### src/rtl/unidad_control_multiciclo_pkg.sv
// rtl/unidad_control_multiciclo_pkg.sv - shared opcode, ALUOP and state encodings
// Purpose: constants shared by the multi-cycle controller and the single-cycle decoder.
// Ports: none (package).
package unidad_control_multiciclo_pkg;

  localparam logic [5:0] OP_RTYPE = 6'b000000;
  localparam logic [5:0] OP_ADDI  = 6'b000010;
  localparam logic [5:0] OP_LW    = 6'b100011;
  localparam logic [5:0] OP_SW    = 6'b101011;
  localparam logic [5:0] OP_BEQ   = 6'b000100;

  localparam logic [2:0] ALU_FUNCT = 3'b000;
  localparam logic [2:0] ALU_ADD   = 3'b001;
  localparam logic [2:0] ALU_SUB   = 3'b010;

  typedef enum logic [3:0] {
    ST_FETCH  = 4'd0,
    ST_DECODE = 4'd1,
    ST_EXEC_R = 4'd2,
    ST_EXEC_I = 4'd3,
    ST_ADDR   = 4'd4,
    ST_MEM_RD = 4'd5,
    ST_MEM_WR = 4'd6,
    ST_WB_R   = 4'd7,
    ST_WB_I   = 4'd8,
    ST_WB_MEM = 4'd9,
    ST_BRANCH = 4'd10
  } state_t;

endpackage

### src/rtl/unidad_control_multiciclo_contador_instr.sv
// rtl/unidad_control_multiciclo_contador_instr.sv - enabled wrap-around counter for retired instructions
// Purpose: CNT_W-bit up counter, increments when en is high, wraps to 0.
// Ports: clk, reset (sync, active-high), en (count enable), count (current value).
module contador_instr #(
  parameter int CNT_W = 32
) (
  input  logic             clk,
  input  logic             reset,
  input  logic             en,
  output logic [CNT_W-1:0] count
);

  always_ff @(posedge clk) begin
    if (reset) begin
      count <= '0;
    end else if (en) begin
      count <= count + CNT_W'(1);
    end
  end

endmodule

### src/rtl/unidad_control_multiciclo.sv
// rtl/unidad_control_multiciclo.sv - multi-cycle processor controller
// Purpose: sequences fetch/decode/execute/memory/write-back and drives datapath controls.
// Ports: clk, reset (sync, active-high); inst (IR opcode), mem_ready (memory handshake);
//        PCWrite, IRWrite, RegDst, Branch, MemRead, MemToRg, ALUOP, MemToWrite, ALUSrc,
//        RegWrite (datapath controls); retire, illegal (pulses); instret (retired count).
module unidad_control_multiciclo
  import unidad_control_multiciclo_pkg::*;
#(
  parameter int CNT_W = 32
) (
  input  logic             clk,
  input  logic             reset,
  input  logic [5:0]       inst,
  input  logic             mem_ready,
  output logic             PCWrite,
  output logic             IRWrite,
  output logic             RegDst,
  output logic             Branch,
  output logic             MemRead,
  output logic             MemToRg,
  output logic [2:0]       ALUOP,
  output logic             MemToWrite,
  output logic             ALUSrc,
  output logic             RegWrite,
  output logic             retire,
  output logic             illegal,
  output logic [CNT_W-1:0] instret
);

  state_t     state;
  state_t     state_next;
  logic [5:0] opcode_q;
  logic [CNT_W-1:0] count;

  always_ff @(posedge clk) begin
    if (reset) begin
      state    <= ST_FETCH;
      opcode_q <= '0;
    end else begin
      state <= state_next;
      // Latch the opcode once; later IR changes cannot redirect ADDR.
      if (state == ST_DECODE) begin
        opcode_q <= inst;
      end
    end
  end

  always_comb begin
    state_next = state;
    PCWrite    = 1'b0;
    IRWrite    = 1'b0;
    RegDst     = 1'b0;
    Branch     = 1'b0;
    MemRead    = 1'b0;
    MemToRg    = 1'b0;
    ALUOP      = ALU_FUNCT;
    MemToWrite = 1'b0;
    ALUSrc     = 1'b0;
    RegWrite   = 1'b0;
    retire     = 1'b0;
    illegal    = 1'b0;

    case (state)
      ST_FETCH: begin
        MemRead = 1'b1;
        if (mem_ready) begin
          PCWrite    = 1'b1;
          IRWrite    = 1'b1;
          state_next = ST_DECODE;
        end
      end
      ST_DECODE: begin
        case (inst)
          OP_RTYPE:     state_next = ST_EXEC_R;
          OP_ADDI:      state_next = ST_EXEC_I;
          OP_LW, OP_SW: state_next = ST_ADDR;
          OP_BEQ:       state_next = ST_BRANCH;
          default: begin
            illegal    = 1'b1;
            state_next = ST_FETCH;
          end
        endcase
      end
      ST_EXEC_R: begin
        ALUOP      = ALU_FUNCT;
        state_next = ST_WB_R;
      end
      ST_EXEC_I: begin
        ALUOP      = ALU_ADD;
        ALUSrc     = 1'b1;
        state_next = ST_WB_I;
      end
      ST_ADDR: begin
        ALUOP      = ALU_ADD;
        ALUSrc     = 1'b1;
        state_next = (opcode_q == OP_LW) ? ST_MEM_RD : ST_MEM_WR;
      end
      ST_MEM_RD: begin
        MemRead = 1'b1;
        if (mem_ready) begin
          state_next = ST_WB_MEM;
        end
      end
      ST_MEM_WR: begin
        MemToWrite = 1'b1;
        if (mem_ready) begin
          retire     = 1'b1;
          state_next = ST_FETCH;
        end
      end
      ST_WB_R: begin
        RegDst     = 1'b1;
        RegWrite   = 1'b1;
        retire     = 1'b1;
        state_next = ST_FETCH;
      end
      ST_WB_I: begin
        RegWrite   = 1'b1;
        retire     = 1'b1;
        state_next = ST_FETCH;
      end
      ST_WB_MEM: begin
        MemToRg    = 1'b1;
        RegWrite   = 1'b1;
        retire     = 1'b1;
        state_next = ST_FETCH;
      end
      ST_BRANCH: begin
        ALUOP      = ALU_SUB;
        Branch     = 1'b1;
        retire     = 1'b1;
        state_next = ST_FETCH;
      end
      default: state_next = ST_FETCH;
    endcase

    // Reset silences every control immediately, so an abandoned
    // instruction can neither write nor retire in the reset cycle.
    if (reset) begin
      PCWrite    = 1'b0;
      IRWrite    = 1'b0;
      RegDst     = 1'b0;
      Branch     = 1'b0;
      MemRead    = 1'b0;
      MemToRg    = 1'b0;
      ALUOP      = ALU_FUNCT;
      MemToWrite = 1'b0;
      ALUSrc     = 1'b0;
      RegWrite   = 1'b0;
      retire     = 1'b0;
      illegal    = 1'b0;
    end
  end

  contador_instr #(
    .CNT_W(CNT_W)
  ) u_contador_instr (
    .clk   (clk),
    .reset (reset),
    .en    (retire),
    .count (count)
  );

  assign instret = reset ? '0 : count;

endmodule

### config.mk
export PLATFORM = ihp-sg13g2
export DESIGN_NAME = unidad_control_multiciclo
export DESIGN_NICKNAME = d
export VERILOG_FILES = /design/src/rtl/unidad_control_multiciclo_pkg.sv /design/src/rtl/unidad_control_multiciclo_contador_instr.sv /design/src/rtl/unidad_control_multiciclo.sv
export SDC_FILE = /design/constraint.sdc
export NUM_CORES = 1
export LEC_CHECK = 0
export BUFFER_PORTS_ARGS = -buffer_cell sg13g2_buf_2
export CORE_MARGIN = 22
export CORE_UTILIZATION = 35
export DETAILED_ROUTE_END_ITERATION = 8
export GPL_TIMING_DRIVEN = 0
export HOLD_SLACK_MARGIN = 0.15
export PLACE_DENSITY_LB_ADDON = 0.15
export SETUP_SLACK_MARGIN = 0.1
export SKIP_CTS_REPAIR_TIMING = 1
export SYNTH_ARGS = -nofsm -noshare
export SYNTH_HDL_FRONTEND = slang
export SYNTH_SLANG_ARGS = --single-unit
### constraint.sdc
create_clock -name clk -period 2.1 [get_ports clk]
set_clock_uncertainty 0.05 [all_clocks]
set_input_delay 0.63 -clock clk [delete_from_list [all_inputs] [get_ports clk]]
set_output_delay 0.63 -clock clk [all_outputs]
set_load 0.02 [all_outputs]
==> results of run 1 <==
critical path: stages:
cell and delay, ns:
buf_8 0.06, buf_8 0.08, buf_8 0.07, buf_8 0.09, buf_4 0.09, buf_8 0.08, nor2_2 0.08, buf_8 0.10
cells by family (layout without fill, tap and decap cells):
kind of cell / Yosys count / in the layout / share of synthesized area (%)
AND/OR/NAND/NOR: 165 / 165 / 32.54
XOR/XNOR: 9 / 9 / 2.706
flip-flops: 42 / 42 / 42.62
AO/OA/AOI/OAI: 65 / 65 / 12.66
multiplexers: 8 / 8 / 3.006
other: 2 / 43 / 0.3006
buffers and inverters: 34 / 120 / 6.163
final timing paths:
check                               end  slack [ns]  depth (start not counted)
min          u_contador_instr.count[30]        0.28                          2
max                              retire        0.14                          8
min reg2reg  u_contador_instr.count[30]        0.28                          2
max reg2reg  u_contador_instr.count[27]        0.27                          7
synthesized netlist by cell type, drive strengths merged, types with 8 or more instances:
cell,number
dfrbpq,42
nor2,34
nand4,8
or3,21
inv,11
mux2,8
o21ai,32
nand2,13
nor2b,37
nand2b,8
buf,23
a21oi,27
nor3,13
nand3,12
metal layers:
layer   routed length, µm  part of all wire, %  up-vias  track usage [%]
Metal5                 35                 0.33        -                0
Metal4                228                  2.1        2                0
Metal3               4509                   42       43            8.833
Metal2               5837                   55     1112            13.24
Metal1                  -                    -     1367                -
flip-flops by register name, indices dropped and copies added, names as in the netlist:
signal	flops
opcode_q	6
state	4
u_contador_instr.count	32
power breakdown:
part	internal [mW]	switching [mW]
clock	0.166	0.193
sequential	1.16	0.0316
combinational	0.254	0.250
total	1.58	0.474
metrics by stage:
step                setup TNS (ns)  cells
global route                     0    452
CTS                         -8.028    450
detailed placement          -8.343    435
floorplan                        0    366
finish                           0    452
global placement                 0    418
layout make-up:
type	instances	share of cell area, %
plain buffers	23	4.979
clock buffers	9	2.109
clock inverters	6	0.5272
inverters	11	0.9959
multi-input cells	247	40.66
flip-flops and latches	42	33.22
tie cells	43	5.038
repair buffers	71	12.48
==> reports/metrics.yaml, run 1 <==
drive_above_1_share_pct: 23.23
slew_headroom_pct: 80.58
htreeDepth: 3
yosys_warnings: 1
p_per_area_mw_per_mm2: 331.5
hold_class: "reg2reg"
ys.flop_type: "dfrbpq_1"
slew_viol_final: 0
ant_nets: 0
whs_ns: 0.2801
grt_pass1_vias: 2502
grt_pass1_wl_um: 15830
timing.rr.start: "u_contador_instr.count[10]"
synth_top_area_cell: "dfrbpq_1"
setup_viol: 0
ys_ff_latch: 42
crit_start: "reset"
gp_congestion: 0.5187
tapCellCount: 0
final_area_mm2: 0.006194
fin_crit_ns: 1.962
avgSynthCellArea_um2: 14.86
diodes: 0
synth_area_leaders: "dfrbpq_1 (43%), nor2b_1 (7.0%), o21ai_1 (6.0%), nor2_1 (5.1%), a21oi_1 (5.1%)"
tightestPinTransition_ns: 0.4870
vias: 2524
cts_tree: "built"
multi_input_area_mm2: 0.002518
synthCells: 325
grt_use_total_pct: 5.397
synth_area_mm2: 0.004828
period_share_pct: 93.43
fin_nets: 457
hp-start: "u_contador_instr.count[30]"
post_drt_wl_per_cell_um: 23.48
synth_cell_types: 32
fanout_violations: 0
postPlaceCellArea_mm2: 0.005721
rsz0062_at_grt: "no"
arrival_ns: 1.28
utilization_pct: 46.64
cts.path.max_buffers: 2
run_status: "completed"
ir_worst_vdd_uv: 3793
pre_cts_ws_ns: -0.3560
path_max_fanout: 8
hold_violations: 0
fillers: 840
setup_slack_ns: 0.1380
yosysSeqAreaShare_pct: 42.62
antenna_found_initial: 0
io_buffer_count: 52
crit_path_end_kind: "primary output"
finalWirelength_um: 10610
cts_buffers: 9
critPathRequiredTime_ns: 1.42
cp-start-kind: "input pin"
worstSkewPairLatency_ns: 0.23
gr-total-overflow: 0
die_x_um: 161.5
clkTransAtPathRegs_ns: 0.05
start_util_pct: 36.35
final_cell_mix: "buf_2 (57), dfrbpq_1 (42), tiehi (42), o21ai_1 (32), nor2b_1 (30)"
area_growth_pct: 28.30
fmax_ghz: 0.5097
drt_iter0_drc: 92
cap_violations: 0
dp_hpwl_um: 8266
clock_sinks: 42
netlist.area_leader.share_pct: 42.62
vias_per_cell: 5.584
drc_errors: 0
die_h_um: 161.5
coreArea_mm2: 0.01328
dieArea_mm2: 0.02607
p_leak_nw: 465.7
final_common_cell: "buf_2"
dr.pass1.iters: 4
pin_count: 55
grt_max_degree: 9
seq_area_mm2: 0.002058
path_class: "in2out"
total_power_mw: 2.054
cts_root_buf: "buf_4"
rows: 30
No activity file was read; power rests on OpenSTA's default activity.
==> run 2, diff against run 1 <==
ABC_CLOCK_PERIOD_IN_PS = 2100   (was unset)
CORE_UTILIZATION = 45   (was 35)
GPL_TIMING_DRIVEN = unset   (was 0)
==> reports/metrics.yaml, run 2 (same netlist as run 1, synthesis figures left out) <==
cts_buffers: 9  # unchanged
ir_worst_vdd_uv: 7366  # +94%
vias: 2469  # -2.2%
crit_path_end_kind: "primary output"
start_util_pct: 45.84  # +9.5 points
timing.rr.start: "u_contador_instr.count[11]"
rows: 27  # -10%
path_max_fanout: 8  # unchanged
clkTransAtPathRegs_ns: 0.04  # about the same
fmax_ghz: 0.5308  # +4.1%
hold_violations: 0  # unchanged
run_status: "completed"
fin_nets: 446  # -2.4%
htreeDepth: 3  # unchanged
antenna_found_initial: 0  # unchanged
grt_pass1_wl_um: 15310  # -3.3%
dp_hpwl_um: 7534  # -8.9%
diodes: 0  # unchanged
io_buffer_count: 53  # +1.9%
grt_use_total_pct: 6.132  # +0.73 points
p_per_area_mw_per_mm2: 339.4  # +2.4%
whs_path_depth: 2  # unchanged
cp-start-kind: "input pin"
tapCellCount: 0  # unchanged
gr-total-overflow: 0  # unchanged
final_common_cell: "buf_2"
final_cell_mix: "buf_2 (54), dfrbpq_1 (42), tiehi (42), nor2b_1 (37), nor2_1 (34)"
fin_crit_ns: 1.884  # -0.07796 ns
path_class: "in2out"
slew_viol_final: 0  # unchanged
critPathRequiredTime_ns: 1.42  # about the same
drc_errors: 0  # unchanged
post_drt_wl_per_cell_um: 21.35  # -9.0%
cap_violations: 0  # unchanged
die_x_um: 147.6  # -8.6%
finalWirelength_um: 9417  # -11%
die_h_um: 147.6  # -8.6%
grt_pass1_vias: 2567  # +2.6%
clock_sinks: 42  # unchanged
drive_above_1_share_pct: 15.65  # -7.6 points
worstSkewPairLatency_ns: 0.23  # about the same
period_share_pct: 89.71  # -3.7 points
slew_headroom_pct: 87.10  # +6.5 points
cts_root_buf: "buf_4"
dr.pass1.iters: 4  # unchanged
grt_max_degree: 9  # unchanged
ant_nets: 0  # unchanged
dieArea_mm2: 0.02178  # -16%
fanout_violations: 0  # unchanged
tns_ns: 0  # unchanged
gp_congestion: 0.5379  # +3.7%
drt_iter0_drc: 170  # +85%
r2r-end: "u_contador_instr.count[25]"
total_power_mw: 1.960  # -4.6%
top_register: "u_contador_instr.count"
r2r_cells: 6  # -1
largest_reg_flops: 32  # unchanged
arrival_ns: 1.20  # -0.08 ns
r2r_slack_ns: 0.49  # +0.22 ns
coreArea_mm2: 0.01053  # -21%
cts.path.max_buffers: 2  # unchanged
setup_viol: 0  # unchanged
area_growth_pct: 19.62
hp-start: "u_contador_instr.count[27]"
pin_count: 55  # unchanged
hold_class: "reg2reg"
p_leak_nw: 310.8  # -33%
fillers: 645  # -23%
vias_per_cell: 5.599  # +0.26%
rsz0062_at_grt: "no"
tightestPinTransition_ns: 0.3233  # -0.1636 ns
min_to: "u_contador_instr.count[27]"
cts_tree: "built"
top_regs: "u_contador_instr.count (32), opcode_q (6), state (4)"
[run 2: cell types whose count changed in the layout (fill, tap and decap cells not counted), moves of 3 or more]
cell / before / now
buf_1: 18 / 27
buf_8: 14 / 1
buf_4: 13 / 10
nor2b_2: 7 / 0
nor2_2: 6 / 0
nor2b_1: 30 / 37
nor2_1: 28 / 34
buf_2: 57 / 54
[run 2: report_power, final]
| group | internal (mW) | switching [mW] | total, mW |
|---|---|---|---|
| Clock | 0.166 | 0.184 | 0.350 |
| Sequential | 1.16 | 0.0370 | 1.20 |
| Combinational | 0.185 | 0.229 | 0.414 |
| Total | 1.51 | 0.450 | 1.96 |
[run 2: worst max path at each step]
| stage | depth (start not counted) | to | slack, ns | start |
|---|---|---|---|---|
| 6_report | 5 | instret[31] | 0.22 | reset |
| 5_1_grt | 5 | ALUSrc | 0.12 | state[2] |
| 3_5_place_dp | 8 | u_contador_instr.count[8] | 0.08 | reset |
| 4_1_cts | 5 | instret[18] | 0.19 | reset |
| 3_3_place_gp | 8 | u_contador_instr.count[8] | 0.19 | reset |
| 2_1_floorplan | 4 | ALUOP[0] | 0.13 | reset |
[run 2: worst max-delay path: stages]
cell and delay [ns]:
buf_2 0.10, buf_2 0.13, buf_1 0.10, nor2b_1 0.11, buf_2 0.13
[run 2: final cells by class]
class	instances	area, µm²	share of cell area (%)
Clock buffer	9	130.6	2.262
Clock inverter	6	32.66	0.5655
Inverter	11	59.88	1.037
Multi-Input combinational cell	247	2459	42.57
Sequential cell	42	2058	35.63
Tie cell	43	312.1	5.404
Timing Repair Buffer	83	723.9	12.54
[run 2: per-layer routing]
layer / vias to the layer above / routed length (µm) / global-route usage (%)
Metal2: 1088 / 5360 / 16.52
Metal5: - / 0 / 0
Metal1: 1346 / - / -
Metal4: 0 / 139 / 0
Metal3: 35 / 3917 / 8.956
[run 2: through the flow]
stage	setup WS (ns)	instances	hold WS, ns	utilization (%)	area (µm²)
after CTS	0.1945	441	0.2890	54.83	5775
final	0.2160	441	0.2826	54.83	5775
after global routing	0.1235	441	0.3078	54.83	5775
after floorplan	0.1294	366	0.2465	-	5126
after detailed placement	0.07565	426	0.2742	53.28	5612
after global placement	0.1944	426	0.2654	53.28	5612
==> run 3, diff against run 2 <==
CORE_UTILIZATION = 35   (was 45)
GPL_ROUTABILITY_DRIVEN = 0   (was unset)
==> reports/metrics.yaml, run 3 (same netlist as run 1, synthesis figures left out) <==
arrival_ns: 1.23  # +0.03 ns
io_buffer_count: 53  # unchanged
vias_per_cell: 5.573  # -0.46%
drive_above_1_share_pct: 16.36  # +0.72 points
multi_input_area_mm2: 0.002459  # unchanged
die_h_um: 161.5  # +9.4%
htreeDepth: 3  # unchanged
pin_count: 55  # unchanged
run_status: "completed"
period_share_pct: 90.84  # +1.1 points
start_util_pct: 36.35  # -9.5 points
largest_reg_flops: 32  # unchanged
hold_class: "reg2reg"
path_class: "in2out"
final_cell_mix: "buf_2 (58), dfrbpq_1 (42), tiehi (42), nor2b_1 (37), nor2_1 (34)"
gr-total-overflow: 0  # unchanged
die_x_um: 161.5  # +9.4%
switchingPower_mw: 0.4441  # -1.3%
tns_ns: 0  # unchanged
drc_errors: 0  # unchanged
rows: 30  # +11%
grt_pass1_wl_um: 15110  # -1.3%
crit_slowest_cell: "buf_1"
fin_nets: 445  # -0.22%
rsz0062_at_grt: "no"
grt_pass1_vias: 2496  # -2.8%
path_max_fanout: 8  # unchanged
slew_headroom_pct: 83.43  # -3.7 points
clkTransAtPathRegs_ns: 0.04  # about the same
total_power_mw: 1.953  # -0.39%
internal_power_mw: 1.508  # -0.14%
finalWirelength_um: 9413  # about the same
fmax_ghz: 0.5242  # -1.2%
ir_worst_vdd_uv: 2813  # -62%
area_growth_pct: 19.47
p_per_area_mw_per_mm2: 338.5  # -0.27%
ant_nets: 0  # unchanged
critPathRequiredTime_ns: 1.42  # about the same
final_common_cell: "buf_2"
vias: 2452  # -0.69%
cap_violations: 0  # unchanged
cts_buffers: 9  # unchanged
grt_use_total_pct: 5.050  # -1.1 points
whs_ns: 0.2821  # -0.0005170 ns
dieArea_mm2: 0.02607  # +20%
max_stage_delay_ns: 0.18  # +0.05 ns
worstSkewPairLatency_ns: 0.23  # about the same
grt_max_degree: 9  # unchanged
cts_root_buf: "buf_4"
fin_crit_ns: 1.908  # +0.02370 ns
p_leak_nw: 487.3  # +57%
crit_path_end_kind: "primary output"
coreArea_mm2: 0.01328  # +26%
slew_viol_final: 0  # unchanged
fillers: 838  # +30%
post_drt_wl_per_cell_um: 21.39  # +0.18%
cts.path.max_buffers: 2  # unchanged
tapCellCount: 0  # unchanged
tightestPinTransition_ns: 0.4154  # +0.09207 ns
diodes: 0  # unchanged
pwr-share-clk_pct: 17.9  # about the same
switching_share_pct: 22.74  # -0.21 points
antenna_found_initial: 0  # unchanged
seq_area_mm2: 0.002058  # unchanged
fanout_violations: 0  # unchanged
crit_chain: "buf_2 -> buf_1 -> buf_1 -> nor2b_1 -> buf_2"
combPwrFrac_pct: 20.9  # -0.2 points
hold_violations: 0  # unchanged
clock_sinks: 42  # unchanged
dp_hpwl_um: 7423  # -1.5%
setup_viol: 0  # unchanged
drt_iter0_drc: 101  # -41%
cp-start-kind: "input pin"
top_register: "u_contador_instr.count"
cts_tree: "built"
top_regs: "u_contador_instr.count (32), opcode_q (6), state (4)"
power_frac_seq_pct: 61.2  # +0.2 points
dr.pass1.iters: 4  # unchanged
## run 3: power groups by stage
stage	combinational, mW	clock [mW]	sequential (mW)
detailed placement	0.401	0	1.21
CTS	0.404	0.372	1.19
global route	0.440	0.398	1.20
floorplan	0.342	0	1.20
global placement	0.402	0	1.21
finish	0.408	0.350	1.19
## run 3: metal layers
layer   vias to the layer above  routed length (µm)  GRT usage [%]
Metal2                     1068                5197          12.86
Metal3                       40                4064          7.910
Metal4                        0                 150              0
Metal5                        -                   0              0
Metal1                     1344                   -              -
## run 3: cell type report
type	count	share of cell area, %
inverters	11	1.038
clock buffers	9	2.265
repair buffers	82	12.43
clock inverters	6	0.5662
flip-flops and latches	42	35.67
tie cells	43	5.411
multi-input cells	247	42.62
## run 3: stage by stage
step | setup slack, ns | utilization [%] | area, µm² | cells
6_report | 0.1923 | 43.43 | 5768 | 440
4_1_cts | 0.1665 | 43.43 | 5768 | 440
5_1_grt | 0.1244 | 43.43 | 5768 | 440
3_3_place_gp | 0.1925 | 42.20 | 5605 | 425
3_5_place_dp | 0.1705 | 42.20 | 5605 | 425
2_1_floorplan | 0.1294 | - | 5126 | 366
## run 3: critical path, delay by kind of cell
family	cells	cell delay, ns
and+or+nand+nor	1	0.05
buffers and inverters	4	0.55
## run 3: worst paths after layout
check                                                start  slack, ns  cells past startpoint                    endpoint
worst max register to register  u_contador_instr.count[10]       0.52                      6  u_contador_instr.count[21]
worst min register to register  u_contador_instr.count[12]       0.28                      2  u_contador_instr.count[12]
worst min-delay path            u_contador_instr.count[12]       0.28                      2  u_contador_instr.count[12]
worst max-delay path                                 reset       0.19                      5                 instret[20]
